The PDK used here is IHP SG13G2 with a modified .lib file: the timing, capacitance and power values were changed, while the .lef, .gds and wire RC files are unchanged. All results below are for the modified .lib, and differ from what the original PDK gives.

$ cat config.mk
export PLATFORM = ihp-sg13g2
export DESIGN_NAME = load_scoreboard
export DESIGN_NICKNAME = d
export VERILOG_FILES = /design/src/rtl/load_scoreboard.sv
export SDC_FILE = /design/constraint.sdc
export NUM_CORES = 1
export LEC_CHECK = 0
export BUFFER_PORTS_ARGS = -buffer_cell sg13g2_buf_4
export CORE_ASPECT_RATIO = 1.2
export CORE_UTILIZATION = 46
export CTS_BUF_LIST = sg13g2_buf_16
export CTS_CLUSTER_DIAMETER = 200
export CTS_CLUSTER_SIZE = 8
export DETAILED_ROUTE_END_ITERATION = 6
export GPL_ROUTABILITY_DRIVEN = 0
export LIB_FILES = /design/modified/sg13g2_stdcell_typ_1p20V_25C.lib
export PLACE_DENSITY = 0.71
export SLEW_MARGIN = 15
export SYNTH_ARGS = -nofsm -noshare
export SYNTH_HDL_FRONTEND = slang
export SYNTH_SLANG_ARGS = --single-unit
$ cat constraint.sdc
create_clock -name clk -period 1.42 [get_ports clk]
set_input_delay 0.284 -clock clk [delete_from_list [all_inputs] [get_ports clk]]
set_output_delay 0.284 -clock clk [all_outputs]
set_load 0.01 [all_outputs]
$ cat src/rtl/load_scoreboard.sv
// load_scoreboard
// Tracks architectural registers with an outstanding variable-latency load,
// stalls decode on RAW/WAW hazards against them or on a full load budget,
// and squashes the IF/ID and ID/EX slots when EX resolves a taken branch.
// Clears from load responses are registered, so a dependent instruction
// releases the cycle after the response, when the data is reachable.
module load_scoreboard #(
  parameter int MAX_OUTSTANDING = 4,
  parameter int CNT_W           = 4
) (
  input  logic             clk,
  input  logic             reset,
  input  logic             id_valid,
  input  logic [4:0]       id_rs1,
  input  logic [4:0]       id_rs2,
  input  logic             id_rs1_used,
  input  logic             id_rs2_used,
  input  logic [4:0]       id_rd,
  input  logic             id_regWrite,
  input  logic             id_memRead,
  input  logic             ex_branch_taken,
  input  logic             mem_rsp_valid,
  input  logic [4:0]       mem_rsp_rd,
  output logic             stall_pc,
  output logic             stall_if_id,
  output logic             bubble_id_ex,
  output logic             flush_if_id,
  output logic             id_issue,
  output logic [31:0]      pending_mask,
  output logic [CNT_W-1:0] outstanding,
  output logic             rsp_err,
  output logic [31:0]      stall_cycles
);

  localparam logic [CNT_W-1:0] CNT_ZERO = {CNT_W{1'b0}};
  localparam logic [CNT_W-1:0] CNT_ONE  = {{(CNT_W-1){1'b0}}, 1'b1};
  localparam logic [CNT_W-1:0] CNT_MAX  = CNT_W'(MAX_OUTSTANDING);

  logic [31:0]      pending_r;
  logic [CNT_W-1:0] outstanding_r;
  logic             rsp_err_r;
  logic [31:0]      stall_cycles_r;

  logic             raw_s;
  logic             waw_s;
  logic             full_s;
  logic             hazard_s;
  logic             stall_s;
  logic             issue_s;
  logic             load_issue_s;
  logic             rsp_ok_s;
  logic             rsp_bad_s;
  logic [31:0]      set_mask_s;
  logic [31:0]      clr_mask_s;
  logic [31:0]      pending_next_s;
  logic [CNT_W-1:0] outstanding_next_s;

  // Hazard detection against the pending set (bit 0 is never set, so x0 never hazards).
  always_comb begin
    raw_s    = (id_rs1_used & pending_r[id_rs1]) | (id_rs2_used & pending_r[id_rs2]);
    waw_s    = id_regWrite & pending_r[id_rd];
    full_s   = id_memRead & (outstanding_r == CNT_MAX);
    hazard_s = id_valid & (raw_s | waw_s | full_s);
  end

  // Pipeline control: reset silences everything, a taken branch beats a hazard stall.
  always_comb begin
    stall_pc     = 1'b0;
    stall_if_id  = 1'b0;
    bubble_id_ex = 1'b0;
    flush_if_id  = 1'b0;
    issue_s      = 1'b0;
    stall_s      = 1'b0;
    if (reset) begin
      issue_s = 1'b0;
    end else if (ex_branch_taken) begin
      flush_if_id  = 1'b1;
      bubble_id_ex = 1'b1;
    end else if (hazard_s) begin
      stall_pc     = 1'b1;
      stall_if_id  = 1'b1;
      bubble_id_ex = 1'b1;
      stall_s      = 1'b1;
    end else begin
      issue_s = id_valid;
    end
  end

  assign id_issue = issue_s;

  // Classify the returning response: valid only if a load is in flight and rd is pending (or x0).
  always_comb begin
    load_issue_s = issue_s & id_memRead;
    rsp_ok_s     = 1'b0;
    rsp_bad_s    = 1'b0;
    if (mem_rsp_valid) begin
      if ((outstanding_r != CNT_ZERO) &&
          ((mem_rsp_rd == 5'd0) || pending_r[mem_rsp_rd])) begin
        rsp_ok_s = 1'b1;
      end else begin
        rsp_bad_s = 1'b1;
      end
    end else begin
      rsp_ok_s  = 1'b0;
      rsp_bad_s = 1'b0;
    end
  end

  // Build set/clear masks; applying the set after the clear makes set win on a collision.
  always_comb begin
    set_mask_s = 32'd0;
    clr_mask_s = 32'd0;
    if (load_issue_s && (id_rd != 5'd0)) begin
      set_mask_s[id_rd] = 1'b1;
    end else begin
      set_mask_s = 32'd0;
    end
    if (rsp_ok_s) begin
      clr_mask_s[mem_rsp_rd] = 1'b1;
    end else begin
      clr_mask_s = 32'd0;
    end
    pending_next_s    = ((pending_r & ~clr_mask_s) | set_mask_s) & 32'hFFFF_FFFE;
  end

  // Outstanding count: issue and accepted response in the same cycle cancel out.
  always_comb begin
    case ({load_issue_s, rsp_ok_s})
      2'b10:   outstanding_next_s = outstanding_r + CNT_ONE;
      2'b01:   outstanding_next_s = outstanding_r - CNT_ONE;
      default: outstanding_next_s = outstanding_r;
    endcase
  end

  // Scoreboard state, sticky error flag and saturating stall counter.
  always_ff @(posedge clk) begin
    if (reset) begin
      pending_r      <= 32'd0;
      outstanding_r  <= CNT_ZERO;
      rsp_err_r      <= 1'b0;
      stall_cycles_r <= 32'd0;
    end else begin
      pending_r     <= pending_next_s;
      outstanding_r <= outstanding_next_s;
      if (rsp_bad_s) begin
        rsp_err_r <= 1'b1;
      end
      if (stall_s && (stall_cycles_r != 32'hFFFF_FFFF)) begin
        stall_cycles_r <= stall_cycles_r + 32'd1;
      end
    end
  end

  assign pending_mask = pending_r;
  assign outstanding  = outstanding_r;
  assign rsp_err      = rsp_err_r;
  assign stall_cycles = stall_cycles_r;

endmodule
$ cat ihp-sg13g2_excerpts/config.mk
# Some lines of ihp-sg13g2/config.mk
# The design's config.mk overrides what is set with ?=.
export DONT_USE_CELLS += \
sg13g2_lgcp_1 \
sg13g2_sighold \
sg13g2_slgcp_1 \
sg13g2_dfrbp_2
export IO_PLACER_V ?= Metal2
export IO_PLACER_H ?= Metal3
export MIN_ROUTING_LAYER    ?= Metal2
export MAX_ROUTING_LAYER    ?= Metal5
$ cat ihp-sg13g2_excerpts/tech.lef
# Some lines of ihp-sg13g2/lef/sg13g2_tech.lef
LAYER Metal1
  TYPE ROUTING ;
  DIRECTION HORIZONTAL ;
  PITCH 0.42 ;
  WIDTH 0.16 ;
END Metal1
LAYER Metal2
  TYPE ROUTING ;
  DIRECTION VERTICAL ;
  PITCH 0.48 ;
  WIDTH 0.20 ;
END Metal2
LAYER Metal3
  TYPE ROUTING ;
  DIRECTION HORIZONTAL ;
  PITCH 0.42 ;
  WIDTH 0.20 ;
END Metal3
LAYER Metal4
  TYPE ROUTING ;
  DIRECTION VERTICAL ;
  PITCH 0.48 ;
  WIDTH 0.20 ;
END Metal4
LAYER Metal5
  TYPE ROUTING ;
  DIRECTION HORIZONTAL ;
  PITCH 0.42 ;
  WIDTH 0.20 ;
END Metal5
# Some lines of ihp-sg13g2/lef/sg13g2_stdcell.lef
SITE CoreSite
  CLASS CORE ;
  SIZE 0.48 BY 3.78 ;
END CoreSite
$ cat ihp-sg13g2_excerpts/setRC.tcl
# Some lines of ihp-sg13g2/setRC.tcl
# Resistance in kohm and capacitance in pF, per um of wire. Final timing uses extracted values instead.
set_layer_rc -layer Metal2 -resistance 2.53519E-03 -capacitance 1.69121E-04
set_layer_rc -layer Metal3 -resistance 1.54329E-03 -capacitance 1.82832E-04
set_layer_rc -layer Metal4 -resistance 6.31424E-04 -capacitance 1.66454E-04
set_layer_rc -layer Metal5 -resistance 6.84051E-04 -capacitance 8.57431E-05
set_wire_rc -signal -resistance 2.07259E-03 -capacitance 1.73072E-04
set_wire_rc -clock -resistance 2.48603E-03 -capacitance 1.44812E-04
$ cat ihp-sg13g2_excerpts/modified/cells.lib
/* modified .lib (not the original values) */
/* Excerpt of the modified library that the flow read. It holds, for a selection of cell families,
   the type with the most total area after synthesis of the first run. Some cells of the worst setup
   path after layout of the first run are included. Some of that path's arcs have their delay table,
   with only the index points near the path's slews and loads. Of an arc's conditions, only those
   that set its delay on the path are kept. The other tables are samples, cut to their first index
   points. Other cells, attributes and tables are omitted. */
/* /design/modified/sg13g2_stdcell_typ_1p20V_25C.lib (modified) */
library (sg13g2_stdcell_typ_1p20V_25C) {
  delay_model : table_lookup;
  capacitive_load_unit (1,pf);
  leakage_power_unit : "1pW";
  time_unit : "1ns";
  voltage_unit : "1V";
  nom_voltage : 1.2;
  power_lut_template (POWER_7x7ds1) {
    variable_1 : input_transition_time;
    variable_2 : total_output_net_capacitance;
  }
  lu_table_template (TIMING_DELAY_7x7ds1) {
    variable_1 : input_net_transition;
    variable_2 : total_output_net_capacitance;
  }
  power_lut_template (passive_POWER_7x1ds1) {
    variable_1 : input_transition_time;
  }
  cell (sg13g2_a21oi_1) {
    area : 9.072;
    cell_leakage_power : 105.319;
    pin (Y) {
      direction : "output";
      function : "!((A1*A2)+B1)";
      max_capacitance : 0.3;
    }
    pin (A1) {
      direction : "input";
      capacitance : 0.0029235;
      rise_capacitance : 0.00289634;
      fall_capacitance : 0.00295066;
    }
    pin (A2) {
      direction : "input";
      capacitance : 0.00295801;
      rise_capacitance : 0.00300295;
      fall_capacitance : 0.00291307;
    }
    pin (B1) {
      direction : "input";
      capacitance : 0.00279194;
      rise_capacitance : 0.00286034;
      fall_capacitance : 0.00272356;
    }
  }
  cell (sg13g2_a22oi_1) {
    area : 10.8486;
    pin (Y) {
      direction : "output";
      function : "!((A1*A2)+(B1*B2))";
      max_capacitance : 0.3;
      timing () {
        related_pin : "A2";
        timing_sense : negative_unate;
        timing_type : combinational;
        when : "(A1 * B1)";
        cell_rise (TIMING_DELAY_7x7ds1) {
          index_1 ("0.0186, 0.0966, 0.174");
          index_2 ("0.001, 0.0234");
          values ( \
            "0.0423601, 0.132597", \
            "0.0630917, 0.155906", \
            "0.0760697, 0.175473" \
          );
        }
      }
    }
    pin (A1) {
      direction : "input";
      capacitance : 0.0030105;
      rise_capacitance : 0.00298815;
      fall_capacitance : 0.00303285;
    }
    pin (A2) {
      direction : "input";
      capacitance : 0.00300282;
      rise_capacitance : 0.00305265;
      fall_capacitance : 0.002953;
    }
    pin (B1) {
      direction : "input";
      capacitance : 0.00294673;
      rise_capacitance : 0.0030798;
      fall_capacitance : 0.00281368;
    }
    pin (B2) {
      direction : "input";
      capacitance : 0.00292493;
      rise_capacitance : 0.00298643;
      fall_capacitance : 0.00286344;
    }
  }
  cell (sg13g2_and2_1) {
    area : 9.072;
    cell_leakage_power : 177.517;
    pin (X) {
      direction : "output";
      function : "(A*B)";
      max_capacitance : 0.3;
      timing () {
        related_pin : "A";
        timing_sense : positive_unate;
        timing_type : combinational;
        cell_rise (TIMING_DELAY_7x7ds1) {
          index_1 ("0.0186, 0.0966, 0.174");
          index_2 ("0.001, 0.0234, 0.039");
          values ( \
            "0.0477342, 0.097259, 0.128725", \
            "0.0709108, 0.121136, 0.152548", \
            "0.0861199, 0.13694, 0.168515" \
          );
        }
      }
    }
    pin (A) {
      direction : "input";
      capacitance : 0.00269511;
      rise_capacitance : 0.00269703;
      fall_capacitance : 0.00269318;
    }
    pin (B) {
      direction : "input";
      capacitance : 0.00268829;
      rise_capacitance : 0.00274487;
      fall_capacitance : 0.0026317;
    }
  }
  cell (sg13g2_buf_1) {
    area : 7.2576;
    cell_leakage_power : 111.42;
    pin (X) {
      direction : "output";
      function : "A";
      max_capacitance : 0.3;
    }
    pin (A) {
      direction : "input";
      capacitance : 0.00221812;
      rise_capacitance : 0.00224688;
      fall_capacitance : 0.00218937;
    }
  }
  cell (sg13g2_buf_16) {
    area : 45.36;
    pin (X) {
      direction : "output";
      function : "A";
      max_capacitance : 4.8;
      timing () {
        related_pin : "A";
        timing_sense : positive_unate;
        timing_type : combinational;
        cell_rise (TIMING_DELAY_7x7ds1) {
          index_1 ("0.0186, 0.0966");
          index_2 ("0.001, 0.3744");
          values ( \
            "0.0447757, 0.103954", \
            "0.074888, 0.135021" \
          );
        }
      }
    }
    pin (A) {
      direction : "input";
      capacitance : 0.0167089;
      rise_capacitance : 0.0169891;
      fall_capacitance : 0.0164287;
    }
  }
  cell (sg13g2_dfrbpq_1) {
    area : 48.9888;
    cell_leakage_power : 740.248;
    pin (Q) {
      direction : "output";
      function : "IQ";
      max_capacitance : 0.3;
      timing () {
        related_pin : "CLK";
        timing_sense : non_unate;
        timing_type : rising_edge;
        cell_rise (TIMING_DELAY_7x7ds1) {
          index_1 ("0.0186, 0.0966");
          index_2 ("0.001, 0.0234, 0.039");
          values ( \
            "0.10004, 0.141796, 0.169518", \
            "0.124085, 0.166209, 0.194006" \
          );
        }
      }
    }
    pin (CLK) {
      direction : "input";
      capacitance : 0.00229883;
      rise_capacitance : 0.00246456;
      fall_capacitance : 0.00210549;
      internal_power () {
        rise_power (passive_POWER_7x1ds1) {
          index_1 ("0.0186, 0.0966, 0.174");
          values ( \
            "0.0141399, 0.0136454, 0.0136792" \
          );
        }
      }
    }
    pin (D) {
      direction : "input";
      capacitance : 0.00117828;
      rise_capacitance : 0.00116991;
      fall_capacitance : 0.00118667;
    }
    pin (RESET_B) {
      direction : "input";
      capacitance : 0.00422193;
      rise_capacitance : 0.00423017;
      fall_capacitance : 0.00421506;
    }
    ff (IQ,IQN) {
      clear : "RESET_B'";
      clocked_on : "CLK";
      next_state : "D";
    }
  }
  cell (sg13g2_inv_1) {
    area : 5.4432;
    cell_leakage_power : 59.223;
    pin (Y) {
      direction : "output";
      function : "!(A)";
      max_capacitance : 0.3;
      timing () {
        related_pin : "A";
        timing_sense : negative_unate;
        timing_type : combinational;
        cell_rise (TIMING_DELAY_7x7ds1) {
          index_1 ("0.0186, 0.0966");
          index_2 ("0.001, 0.0234, 0.039");
          values ( \
            "0.0150122, 0.0619747, 0.09354", \
            "0.0290784, 0.0929867, 0.12581" \
          );
        }
      }
    }
    pin (A) {
      direction : "input";
      capacitance : 0.00209324;
      rise_capacitance : 0.00213102;
      fall_capacitance : 0.00205547;
    }
  }
  cell (sg13g2_mux2_1) {
    area : 18.144;
    pin (X) {
      direction : "output";
      function : "(!S*A0)+(S*A1)";
      max_capacitance : 0.3;
      timing () {
        related_pin : "A1";
        timing_sense : positive_unate;
        timing_type : combinational;
        cell_fall (TIMING_DELAY_7x7ds1) {
          index_1 ("0.0186, 0.0966");
          index_2 ("0.001, 0.0234");
          values ( \
            "0.060136, 0.106496", \
            "0.0797785, 0.126751" \
          );
        }
      }
    }
    pin (A0) {
      direction : "input";
      capacitance : 0.00269713;
      rise_capacitance : 0.00273832;
      fall_capacitance : 0.00265594;
    }
    pin (A1) {
      direction : "input";
      capacitance : 0.00279807;
      rise_capacitance : 0.00283909;
      fall_capacitance : 0.00275705;
    }
    pin (S) {
      direction : "input";
      capacitance : 0.0048988;
      rise_capacitance : 0.00494369;
      fall_capacitance : 0.00485391;
    }
  }
  cell (sg13g2_mux4_1) {
    area : 38.1024;
    cell_leakage_power : 395.229;
    pin (X) {
      direction : "output";
      function : "(A0*(!S0*!S1))+(A1*(S0*!S1))+(A2*(!S0*S1))+(A3*(S0*S1))";
      max_capacitance : 0.3;
      internal_power () {
        related_pin : "S1";
        rise_power (POWER_7x7ds1) {
          index_1 ("0.0186, 0.0966, 0.174");
          index_2 ("0.001, 0.0234");
          values ( \
            "0.00795702, 0.00827717", \
            "0.00827096, 0.00865873", \
            "0.00856195, 0.00885523" \
          );
        }
      }
    }
    pin (A0) {
      direction : "input";
      capacitance : 0.00269893;
      rise_capacitance : 0.0027411;
      fall_capacitance : 0.00265675;
    }
    pin (A1) {
      direction : "input";
      capacitance : 0.00267695;
      rise_capacitance : 0.00271653;
      fall_capacitance : 0.00263737;
    }
    pin (A2) {
      direction : "input";
      capacitance : 0.00269762;
      rise_capacitance : 0.00273812;
      fall_capacitance : 0.00265712;
    }
    pin (A3) {
      direction : "input";
      capacitance : 0.00275753;
      rise_capacitance : 0.00279689;
      fall_capacitance : 0.00271815;
    }
    pin (S0) {
      direction : "input";
      capacitance : 0.00800132;
      rise_capacitance : 0.00953574;
      fall_capacitance : 0.00646689;
    }
    pin (S1) {
      direction : "input";
      capacitance : 0.00486751;
      rise_capacitance : 0.0049211;
      fall_capacitance : 0.00481392;
    }
  }
  cell (sg13g2_nand2b_1) {
    area : 9.072;
    pin (Y) {
      direction : "output";
      function : "!(!A_N*B)";
      max_capacitance : 0.3;
      timing () {
        related_pin : "A_N";
        timing_sense : positive_unate;
        timing_type : combinational;
        cell_rise (TIMING_DELAY_7x7ds1) {
          index_1 ("0.174, 0.3294");
          index_2 ("0.001, 0.0234");
          values ( \
            "0.0841153, 0.136767", \
            "0.107529, 0.161951" \
          );
        }
      }
    }
    pin (A_N) {
      direction : "input";
      capacitance : 0.00190585;
      rise_capacitance : 0.00193129;
      fall_capacitance : 0.00188042;
    }
    pin (B) {
      direction : "input";
      capacitance : 0.00257156;
      rise_capacitance : 0.00267215;
      fall_capacitance : 0.00247098;
    }
  }
  cell (sg13g2_nand3_1) {
    area : 9.072;
    cell_leakage_power : 147.342;
    pin (Y) {
      direction : "output";
      function : "!(A*B*C)";
      max_capacitance : 0.3;
    }
    pin (A) {
      direction : "input";
      capacitance : 0.0024478;
      rise_capacitance : 0.00247838;
      fall_capacitance : 0.00241723;
    }
    pin (B) {
      direction : "input";
      capacitance : 0.00255807;
      rise_capacitance : 0.00264767;
      fall_capacitance : 0.00246846;
    }
    pin (C) {
      direction : "input";
      capacitance : 0.00253229;
      rise_capacitance : 0.00263521;
      fall_capacitance : 0.00242938;
    }
  }
  cell (sg13g2_nor2b_1) {
    area : 9.072;
    cell_leakage_power : 147.192;
    pin (Y) {
      direction : "output";
      function : "!(A+!B_N)";
      max_capacitance : 0.3;
    }
    pin (A) {
      direction : "input";
      capacitance : 0.00306965;
      rise_capacitance : 0.00314725;
      fall_capacitance : 0.00299206;
    }
    pin (B_N) {
      direction : "input";
      capacitance : 0.00237923;
      rise_capacitance : 0.00241094;
      fall_capacitance : 0.00234753;
    }
  }
  cell (sg13g2_nor3_2) {
    area : 16.3296;
    pin (Y) {
      direction : "output";
      function : "!(A+B+C)";
      max_capacitance : 0.6;
      timing () {
        related_pin : "A";
        timing_sense : negative_unate;
        timing_type : combinational;
        cell_rise (TIMING_DELAY_7x7ds1) {
          index_1 ("0.0186, 0.0966");
          index_2 ("0.001, 0.0468, 0.078");
          values ( \
            "0.0726132, 0.285494, 0.428302", \
            "0.098686, 0.313946, 0.457271" \
          );
        }
      }
    }
    pin (A) {
      direction : "input";
      capacitance : 0.00604767;
      rise_capacitance : 0.00597861;
      fall_capacitance : 0.00611674;
    }
    pin (B) {
      direction : "input";
      capacitance : 0.00603939;
      rise_capacitance : 0.00603766;
      fall_capacitance : 0.00604111;
    }
    pin (C) {
      direction : "input";
      capacitance : 0.00585044;
      rise_capacitance : 0.00603031;
      fall_capacitance : 0.00567057;
    }
  }
  cell (sg13g2_o21ai_1) {
    area : 9.072;
    cell_leakage_power : 129.173;
    pin (Y) {
      direction : "output";
      function : "!((A1+A2)*B1)";
      max_capacitance : 0.3;
      timing () {
        related_pin : "B1";
        timing_sense : negative_unate;
        timing_type : combinational;
        when : "(!A1 * A2)";
        cell_fall (TIMING_DELAY_7x7ds1) {
          index_1 ("0.0186, 0.0966");
          index_2 ("0.001, 0.0234");
          values ( \
            "0.0308378, 0.126675", \
            "0.0518319, 0.166554" \
          );
        }
      }
      internal_power () {
        related_pin : "B1";
        rise_power (POWER_7x7ds1) {
          index_1 ("0.0186, 0.0966, 0.174");
          index_2 ("0.001, 0.0234, 0.039");
          values ( \
            "0.0022785, 0.00296946, 0.0029592", \
            "0.00207216, 0.00265191, 0.00270434", \
            "0.00227165, 0.00245729, 0.00264074" \
          );
        }
      }
    }
    pin (A1) {
      direction : "input";
      capacitance : 0.00310183;
      rise_capacitance : 0.00318705;
      fall_capacitance : 0.00301661;
    }
    pin (A2) {
      direction : "input";
      capacitance : 0.00307335;
      rise_capacitance : 0.00324534;
      fall_capacitance : 0.00290137;
    }
    pin (B1) {
      direction : "input";
      capacitance : 0.00295286;
      rise_capacitance : 0.00303565;
      fall_capacitance : 0.00287007;
    }
  }
  cell (sg13g2_or2_1) {
    area : 9.072;
    cell_leakage_power : 144.768;
    pin (X) {
      direction : "output";
      function : "(A+B)";
      max_capacitance : 0.3;
      timing () {
        related_pin : "A";
        timing_sense : positive_unate;
        timing_type : combinational;
        cell_rise (TIMING_DELAY_7x7ds1) {
          index_1 ("0.0186, 0.0966");
          index_2 ("0.001, 0.0234, 0.039");
          values ( \
            "0.0501664, 0.108883, 0.147539", \
            "0.0832421, 0.142425, 0.181127" \
          );
        }
      }
    }
    pin (A) {
      direction : "input";
      capacitance : 0.00227125;
      rise_capacitance : 0.00226256;
      fall_capacitance : 0.00227993;
    }
    pin (B) {
      direction : "input";
      capacitance : 0.00211335;
      rise_capacitance : 0.00216104;
      fall_capacitance : 0.00206565;
    }
  }
  cell (sg13g2_tiehi) {
    area : 7.2576;
    cell_leakage_power : 101.616;
    pin (L_HI) {
      direction : "output";
      function : "1";
    }
  }
  cell (sg13g2_xnor2_1) {
    area : 14.5152;
    cell_leakage_power : 169.447;
    pin (Y) {
      direction : "output";
      function : "!(A^B)";
      max_capacitance : 0.3;
      timing () {
        related_pin : "A";
        timing_sense : non_unate;
        timing_type : combinational;
        cell_rise (TIMING_DELAY_7x7ds1) {
          index_1 ("0.0186, 0.0966, 0.174");
          index_2 ("0.001, 0.0234");
          values ( \
            "0.0587478, 0.201328", \
            "0.0884928, 0.23607", \
            "0.106971, 0.266076" \
          );
        }
      }
    }
    pin (A) {
      direction : "input";
      capacitance : 0.00410391;
      rise_capacitance : 0.00412814;
      fall_capacitance : 0.00407968;
    }
    pin (B) {
      direction : "input";
      capacitance : 0.00371447;
      rise_capacitance : 0.00373002;
      fall_capacitance : 0.00369892;
    }
  }
}
The following results are with the modified .lib, not the original.
### The excerpt's cells in the synthesized netlist of the first run

Cells by type:

| library cell | number | area (um^2) |
|---|---|---|
| dfrbpq_1 | 68 | 3331.2 |
| mux4_1 | 22 | 838.3 |
| mux2_1 | 38 | 689.5 |
| o21ai_1 | 69 | 626.0 |
| nor2b_1 | 56 | 508.0 |
| nand3_1 | 38 | 344.7 |
| buf_1 | 30 | 217.7 |
| a21oi_1 | 21 | 190.5 |
| inv_1 | 29 | 157.9 |
| and2_1 | 10 | 90.7 |
| nand2b_1 | 10 | 90.7 |
| xnor2_1 | 6 | 87.1 |
| nor3_2 | 5 | 81.6 |
| or2_1 | 5 | 45.4 |
| a22oi_1 | 2 | 21.7 |
| tiehi | 1 | 7.3 |
| other types (18) | 131 | 1302.7 |
| all cells | 541 | 8631.0 |

### Worst setup path after layout of the first run, arc by arc

With extracted wires. A load is pins plus wire; the timer also models wire resistance, so a delay can differ from the table's value at that load.

| start of the path | value |
|---|---|
| kind | input-to-output |
| input arrival | 0.2840 ns |

Arc by arc:

| library cell | timing arc | edge in and out | wire delay to the input (ns) | input slew (ns) | fanout | load (pF) | cell delay (ns) |
|---|---|---|---|---|---|---|---|
| buf_16 | A to X | rise to rise | 0.0004 | 0.0007 | 5 | 0.0378 | 0.0436 |
| mux2_1 | S to X | rise to fall | 0.0002 | 0.0177 | 1 | 0.0038 | 0.0909 |
| mux2_1 | A1 to X | fall to fall | 0.0000 | 0.0232 | 1 | 0.0052 | 0.0699 |
| mux4_1 | A0 to X | fall to fall | 0.0000 | 0.0249 | 1 | 0.0111 | 0.1228 |
| a22oi_1 | A2 to Y | fall to rise | 0.0002 | 0.0384 | 2 | 0.0067 | 0.0706 |
| o21ai_1 | B1 to Y | rise to fall | 0.0001 | 0.0648 | 1 | 0.0118 | 0.0948 |
| nor3_2 | A to Y | fall to rise | 0.0002 | 0.0854 | 5 | 0.0244 | 0.2044 |
| nand2b_1 | A_N to Y | rise to rise | 0.0004 | 0.1909 | 1 | 0.0063 | 0.0991 |
| a21oi_2 | A2 to Y | rise to fall | 0.0000 | 0.0334 | 1 | 0.0092 | 0.0440 |
| buf_8 | A to X | fall to fall | 0.0001 | 0.0348 | 1 | 0.0158 | 0.0608 |

| end of the path | value |
|---|---|
| arrival | 1.1867 ns |
| required time | 1.1360 ns |
| slack | -0.0507 ns |

The following results are with the modified .lib, not the original.
==> run summary, run 1 <==
Yosys Warn Count = 1
Post-Route Setup TNS = -131 ps
CP max-delay cell = nor3_2
DP Area = 11200 sq um
ANT nets after route = 0
kind of critical path = in -> out
PD cells = 466 nW/um^2
clock sink total = 68
worst path bufs/invs = 2
Clock Power Share = 35.7%
CP peak stage delay = 200 ps
sequential share of the synthesized area = 38.6%
via count = 4836
crit-path cells = buf_16 -> mux2_1 -> mux2_1 -> mux4_1 -> a22oi_1 -> o21ai_1 -> nor3_2 -> nand2b_1 -> a21oi_2 -> buf_8
vias in the first global route = 4686
max_cap viols = 0
commonest non-fill, non-tap cell in the layout = buf_4
measured slew at the worst slew-check pin = 250 ps
cell accounting for the most synthesized area = dfrbpq_1
gr usage total = 9.81%
Flop pwr share = 57.7%
grt ovf = 0
drt initial violations = 364
crit path time final = 1470 ps
most frequent cells in the layout = buf_4 (102), buf_1 (85), o21ai_1 (69)
first-pass GRT wire length = 32400 um
CP dominant cell by count = mux2_1
Final Hold Violating Endpoints = 0
clk buf depth = 2
io pins = 103
Post-layout nets = 830
Setup violations, final = 4
Worst setup SP type = input port
crit path DAT = 1190 ps
Slew Limit Fails = 0
Int Power = 4960 uW
Vias/cell = 5.96
CTS tree = done
Gate power share = 6.7%
CP Capture Type = output pin
IO Port Bufs = 101
largest net degree at the start of global routing = 17
floorplan row count = 39
Switch Pwr = 831 uW
post-synth cell types = 34
TAP cells = 0
Netlist Area Pre-Place = 8630 sq um
Clock Skew = 11.0 ps
Routed WL per cell = 26.3 um
top cells by area, synth = dfrbpq_1 (39%), mux4_1 (9.7%), mux2_1 (8.0%), o21ai_1 (7.3%), nor2b_1 (5.9%)
routed wire length = 21300 um
failing checks = fanout limit, setup timing
period utilization = 104%
max-fanout violation count = 1
RSZ-0062 raised after global routing = true
Slew HR = 90.0%
final setup margin = -50.7 ps
Die ar. = 29600 sq um
WL Metal3 = 8550 um
Area Growth Syn to Fin = 44.2%
# H-tree levels = 4
dpl hpwl = 16700 um
Mean Syn Cell Area = 16.0 sq um
number of CTS-inserted buffers = 17
top-area cell type share of the netlist area = 38.6%
WL Metal4 = 1280 um
root buf cell = buf_16
finished layout cell area = 12400 sq um
crit-path max FO = 5
Setup WS pre-CTS = -143 ps
post-synthesis register bit count = 68
hold-fix buffer count after cts = 0
type of the worst min-delay path = reg -> reg
Pre-antenna DRT Iters = 5
initial core utilization = 47.1%
die height = 185 um
DRC violations left = 0
Switching Share = 14.3%
Skew-Pair Late Insertion Delay = 170 ps
overall power = 5800 uW
# diodes = 0
filler cell count = 881
Max Freq = 0.680 GHz
Post-Syn Instances = 541
CP Data Required Time = 1140 ps
Crit path max-delay family = simple AND/OR/NAND/NOR gates
Worst VDD drop = 9680 uV
width of the chip = 160 um
placeable core area = 18300 sq um
Pleak = 0.703 uW
share of cells above drive strength 1 = 21.2%
routed length on Metal2 = 11500 um
Clk pin slew, worst setup/hold paths = 20 ps
outcome = finished with violations
initial antenna violation count = 0
[cells in the mapped netlist (all sizes together)]
cell    count
a21oi      21
or2         5
a21o        9
o21ai      69
inv        29
nand3b     10
tielo       1
nand2b     12
and4        3
nor3       10
nor2       40
nor2b      56
buf        43
dfrbpq     68
mux2       38
nand2      20
nand4      15
a221oi      6
tiehi       1
nand3      38
mux4       22
and2       10
a22oi       2
xnor2       6
xor2        1
nor4        6
[worst min-delay path: cells and delay by family, from the launching register on]
kind / cells / cell delay (ps)
compound gates: 1 / 30
buf+inv: 1 / 30
flops: 1 / 120
[registers in the layout (all words and copies together) (netlist names)]
name and flops:
outstanding 4, pending_mask 31, rsp_err 1, stall_cycles 32
[area by class of cell]
| type | instances | area [sq um] | share of cell area (%) |
|---|---|---|---|
| inverter | 29 | 158 | 1.27 |
| clock buffer | 17 | 771 | 6.20 |
| tie | 69 | 501 | 4.02 |
| sequential | 68 | 3330 | 26.8 |
| multi-input combinational | 399 | 4830 | 38.8 |
| clock inverter | 12 | 65.3 | 0.525 |
| timing repair buffer | 217 | 2790 | 22.4 |
[worst paths after layout]
kind / slack [ps] / end / cells after the start / startpoint
worst max-delay path: -50 / bubble_id_ex / 10 / id_rs2[1]
worst min-delay path: 200 / rsp_err$_SDFFE_PP0P_ / 2 / rsp_err$_SDFFE_PP0P_
worst max register to register: 60 / stall_cycles[2]$_SDFFE_PP0P_ / 11 / pending_mask[21]$_SDFF_PP0_
worst min register to register: 200 / rsp_err$_SDFFE_PP0P_ / 2 / rsp_err$_SDFFE_PP0P_
[power groups by stage]
stage,registers [uW],logic [uW],clock network (uW)
final,3340,386,2070
after global routing,3340,412,2180
after global placement,3360,336,0
after CTS,3340,368,2090
after floorplan,3360,238,0
after detailed placement,3360,343,0
[stage by stage]
step | cells | hold slack (ps) | util, %
after global placement | 766 | 186 | 61.0
after detailed placement | 766 | 193 | 61.0
after global routing | 811 | 209 | 67.9
after CTS | 802 | 197 | 66.9
after floorplan | 608 | 183 | -
final | 811 | 196 | 67.9
[metal layers]
layer / track usage (%) / up-vias / share of wire, %
Metal5: 0 / - / 0.11
Metal4: 0.468 / 6 / 6.0
Metal3: 13.8 / 218 / 40
Metal2: 26.8 / 2157 / 54
Metal1: - / 2455 / -
[kinds of logic (layout without fill, tap and decap cells)]
family | Yosys count | after routing | share of synthesized area (%)
multiplexers | 60 | 60 | 17.7
other | 2 | 69 | 0.168
XOR/XNOR | 7 | 7 | 1.18
buffers and inverters | 72 | 275 | 6.01
AO/OA/AOI/OAI | 107 | 107 | 12.0
flip-flops | 68 | 68 | 38.6
AND/OR/NAND/NOR | 225 | 225 | 24.3
[timing repair]
item | 4_1_cts | 5_1_grt
pin swaps | 7 | 30
setup buffers | 7 | 14
gates resized for setup | 17 | 13
endpoints found under the setup margin | 5 | 59
No activity file was read; power rests on OpenSTA's default activity.
==> inputs of run 2 (changes only) <==
--- a/config.mk
+++ b/config.mk
@@ -7,14 +7,14 @@
 export LEC_CHECK = 0
 export BUFFER_PORTS_ARGS = -buffer_cell sg13g2_buf_4
 export CORE_ASPECT_RATIO = 1.2
-export CORE_UTILIZATION = 46
+export CORE_UTILIZATION = 30
 export CTS_BUF_LIST = sg13g2_buf_16
 export CTS_CLUSTER_DIAMETER = 200
 export CTS_CLUSTER_SIZE = 8
 export DETAILED_ROUTE_END_ITERATION = 6
 export GPL_ROUTABILITY_DRIVEN = 0
 export LIB_FILES = /design/modified/sg13g2_stdcell_typ_1p20V_25C.lib
-export PLACE_DENSITY = 0.71
+export PLACE_DENSITY = 0.5
 export SLEW_MARGIN = 15
 export SYNTH_ARGS = -nofsm -noshare
 export SYNTH_HDL_FRONTEND = slang
The following results are with the modified .lib, not the original.
==> run 2 against run 1 <==
Compared with the run above: the run still ends with fanout limit, setup timing unresolved; cell count rose by 2.2%; utilization is 23 points lower; first-iteration DRC count is 30% lower; combinational power barely moved; highest routed layer is now Metal4; global-route usage decreased by 2.2 points; final area up 1.2%.
==> run summary, run 2 (synthesis results as in run 1) <==
crit path time final = 1450 ps
period utilization = 102%
initial core utilization = 30.8%
Skew-Pair Late Insertion Delay = 170 ps
Setup WS pre-CTS = -185 ps
number of flip-flops under the largest register name = 32
crit path DAT = 1160 ps
via count = 4756
failing checks = fanout limit, setup timing
Area Growth Syn to Fin = 46.0%
outcome = finished with violations
Register-to-Register Path Depth = 13
Post-layout nets = 848
PD cells = 460 nW/um^2
# diodes = 0
Final Non-Filler Cells = 829
Slew Limit Fails = 0
grt ovf = 0
max-fanout violation count = 1
Post-Place Cells = 791
Setup violations, final = 2
Routed WL per cell = 27.9 um
routed wire length = 23100 um
worst hold stages = 2
drt initial violations = 256
Final Hold Violating Endpoints = 0
crit-path max FO = 4
hold-fix buffer count after cts = 0
first-pass GRT wire length = 35000 um
gr usage total = 7.56%
number of CTS-inserted buffers = 17
DRC violations left = 0
Core Util, Final = 44.9%
placeable core area = 28000 sq um
die height = 221 um
Vias/cell = 5.74
initial antenna violation count = 0
most frequent cells in the layout = buf_4 (104), buf_1 (97), o21ai_1 (69)
Clock Skew = 15.0 ps
dpl hpwl = 18700 um
Pre-antenna DRT Iters = 4
Post-Route Setup TNS = -29.5 ps
floorplan row count = 48
Slew HR = 89.1%
Clk pin slew, worst setup/hold paths = 20 ps
width of the chip = 190 um
kind of critical path = in -> out
vias in the first global route = 4760
TAP cells = 0
finished layout cell area = 12600 sq um
largest net degree at the start of global routing = 17
clk buf depth = 2
io pins = 103
DP Area = 11400 sq um
final setup margin = -28.8 ps
IO Port Bufs = 101
Pleak = 1.72 uW
Max Freq = 0.690 GHz
CTS tree = done
ANT nets after route = 0
Die ar. = 41900 sq um
# H-tree levels = 4
share of cells above drive strength 1 = 23.8%
Worst VDD drop = 7080 uV
commonest non-fill, non-tap cell in the layout = buf_4
clock sink total = 68
measured slew at the worst slew-check pin = 273 ps
max_cap viols = 0
CP Capture Type = output pin
RSZ-0062 raised after global routing = true
Worst setup SP type = input port
type of the worst min-delay path = reg -> reg
root buf cell = buf_16
CP Data Required Time = 1140 ps
## run 2: layout make-up
type | count | area, sq um
clock buffer | 17 | 771
clock inverter | 12 | 65.3
fill | 1731 | 15400
inverter | 29 | 158
multi-input combinational | 399 | 4840
sequential | 68 | 3360
tie | 69 | 501
timing repair buffer | 235 | 2900
## run 2: path summary, 6_finish.rpt
path / start / end / slack [ps]
max: id_rd[0] / bubble_id_ex / -30
min: rsp_err$_SDFFE_PP0P_ / rsp_err$_SDFFE_PP0P_ / 180
max reg2reg: pending_mask[22]$_SDFF_PP0_ / stall_cycles[23]$_SDFFE_PP0P_ / 100
min reg2reg: rsp_err$_SDFFE_PP0P_ / rsp_err$_SDFFE_PP0P_ / 180
## run 2: metal layers
layer / GRT usage, % / up-vias / routed length, um / part of all wire [%]
Metal1: - / 2494 / - / -
Metal5: 0 / - / 0 / 0
Metal4: 0.203 / 0 / 1300 / 5.6
Metal3: 12.1 / 147 / 10400 / 45
Metal2: 18.7 / 2115 / 11400 / 50
## run 2: critical path: stages
cell	delay, ps
buf_16	40
buf_8	50
mux2_1	100
nand4_1	30
nand4_1	80
a221oi_1	130
a21oi_2	70
nor3_2	120
buf_8	80
nand2b_1	50
a21oi_2	40
buf_8	60
## run 2: power breakdown
group	internal [uW]	switching (uW)
registers	3340	4.00
logic	215	173
clock network	1410	649
## run 2: timing repair
item | 4_1_cts | 5_1_grt
setup buffers | 3 | 8
pin swaps | 11 | 29
setup endpoints to repair | 5 | 52
resized for setup | 16 | 32
## run 2: through the flow
step / power, uW / hold slack (ps)
after floorplan: 3600 / 183
after global placement: 3710 / 182
final: 5790 / 182
after CTS: 5830 / 188
after detailed placement: 3720 / 186
after global routing: 5960 / 205
==> inputs of run 3 (changes only) <==
--- a/config.mk
+++ b/config.mk
@@ -6,7 +6,6 @@
 export NUM_CORES = 1
 export LEC_CHECK = 0
 export BUFFER_PORTS_ARGS = -buffer_cell sg13g2_buf_4
-export CORE_ASPECT_RATIO = 1.2
 export CORE_UTILIZATION = 30
 export CTS_BUF_LIST = sg13g2_buf_16
 export CTS_CLUSTER_DIAMETER = 200
@@ -15,6 +14,7 @@
 export GPL_ROUTABILITY_DRIVEN = 0
 export LIB_FILES = /design/modified/sg13g2_stdcell_typ_1p20V_25C.lib
 export PLACE_DENSITY = 0.5
+export SETUP_SLACK_MARGIN = 0.05
 export SLEW_MARGIN = 15
 export SYNTH_ARGS = -nofsm -noshare
 export SYNTH_HDL_FRONTEND = slang
The following results are with the modified .lib, not the original.
==> run 3 against run 2 <==
Compared with the run above: the run still ends with fanout limit, setup timing unresolved; cell count is 1.3% lower; global-route usage grew 0.081 points; first-iteration DRC count rose by 14%; utilization is 0.52 points lower; non-clock buffer count down 11; critical path type unchanged; largest power group unchanged.
==> run summary, run 3 (synthesis results as in run 1) <==
CP Data Required Time = 1140 ps
root buf cell = buf_16
via count = 4705
period utilization = 102%
crit path DAT = 1160 ps
gr usage total = 7.64%
Die ar. = 41900 sq um
Post-layout nets = 837
Pleak = 1.73 uW
Pre-antenna DRT Iters = 5
DRC violations left = 0
Final Hold Violating Endpoints = 0
Slew Limit Fails = 0
ANT nets after route = 0
io pins = 103
Worst setup SP type = input port
grt ovf = 0
kind of critical path = in -> out
dpl hpwl = 18500 um
largest net degree at the start of global routing = 17
Slew HR = 90.9%
# H-tree levels = 4
Area Growth Syn to Fin = 44.6%
drt initial violations = 292
type of the worst min-delay path = reg -> reg
crit-path max FO = 6
WL Metal4 = 729 um
overall power = 5800 uW
commonest non-fill, non-tap cell in the layout = buf_4
floorplan row count = 44
Clk pin slew, worst setup/hold paths = 20 ps
die height = 205 um
outcome = finished with violations
# diodes = 0
routed wire length = 23400 um
Skew-Pair Late Insertion Delay = 170 ps
clk buf depth = 2
share of cells above drive strength 1 = 22.6%
WL Metal3 = 10800 um
placeable core area = 28100 sq um
WHS = 189 ps
final setup margin = -23.6 ps
finished layout cell area = 12500 sq um
clock sink total = 68
failing checks = fanout limit, setup timing
CTS tree = done
TAP cells = 0
measured slew at the worst slew-check pin = 227 ps
PD cells = 465 nW/um^2
Setup violations, final = 1
vias in the first global route = 4824
max-fanout violation count = 1
max_cap viols = 0
routed length on Metal2 = 11900 um
initial core utilization = 30.7%
CP Capture Type = output pin
crit-path cells = buf_16 -> buf_16 -> mux2_1 -> nand4_1 -> nand4_1 -> a221oi_1 -> a21oi_2 -> nor3_2 -> buf_8 -> nand2b_1 -> a21oi_2 -> buf_8
IO Port Bufs = 101
number of CTS-inserted buffers = 17
Crit path max-delay family = simple AND/OR/NAND/NOR gates
number of flip-flops under the largest register name = 32
width of the chip = 205 um
CP peak stage delay = 120 ps
initial antenna violation count = 0
Vias/cell = 5.75
DP Area = 11200 sq um
Routed WL per cell = 28.6 um
Clock Skew = 5.54 ps
RSZ-0062 raised after global routing = true
first-pass GRT wire length = 35300 um
most frequent cells in the layout = buf_4 (101), buf_1 (83), o21ai_1 (69)
CP max-delay cell = a221oi_1
Worst VDD drop = 8540 uV
crit path time final = 1440 ps
Max Freq = 0.693 GHz
worst path bufs/invs = 4
## run 3: cell types whose count changed in the layout (fill, tap and decap cells not counted), sizes merged
cell	previous run	this run
buf	252	241
## run 3: layout make-up
cell class	instances	area [sq um]
clock buffers	17	771
clock inverters	12	65.3
fillers	1737	15600
inverters	29	158
multi-input cells	399	4810
flip-flops and latches	68	3350
tie cells	69	501
repair buffers	224	2820
## run 3: tightest hold or removal path: stages, from the launching register on
cell	delay, ps
dfrbpq_1	110
inv_1	20
a21oi_1	30
## run 3: worst paths after layout
check | startpoint | slack (ps) | end | cells after the start
setup / recovery | id_rd[0] | -20 | bubble_id_ex | 12
hold / removal | rsp_err$_SDFFE_PP0P_ | 190 | rsp_err$_SDFFE_PP0P_ | 2
setup reg to reg | pending_mask[3]$_SDFF_PP0_ | 30 | stall_cycles[11]$_SDFFE_PP0P_ | 14
hold reg to reg | rsp_err$_SDFFE_PP0P_ | 190 | rsp_err$_SDFFE_PP0P_ | 2
## run 3: power breakdown
part / switching (uW) / internal [uW]
logic: 169 / 206
registers: 4.52 / 3340
clock network: 672 / 1410
## run 3: timing repair
action | 4_1_cts | 5_1_grt
hold buffers | 0 | 0
gates resized for setup | 24 | 7
setup buffers | 12 | 12
pin swaps | 15 | 10
setup endpoints to repair | 8 | 65
## run 3: per-stage QoR
step / setup slack [ps] / std cells / TNS [ps] / util, %
CTS: -31.3 / 806 / -79.8 / 43.9
global placement: -109 / 765 / -4140 / 40.0
finish: -23.6 / 818 / -23.6 / 44.4
detailed placement: -132 / 765 / -5440 / 40.0
global route: -86.5 / 818 / -1100 / 44.4
floorplan: -19.9 / 608 / -19.9 / -
## run 3: routing by layer
layer   vias to the layer above  track usage [%]  share of wire [%]
Metal3                      103             12.5                 46
Metal2                     2135             18.6                 51
Metal5                        -                0                  0
Metal4                        0                0                3.1
Metal1                     2467                -                  -
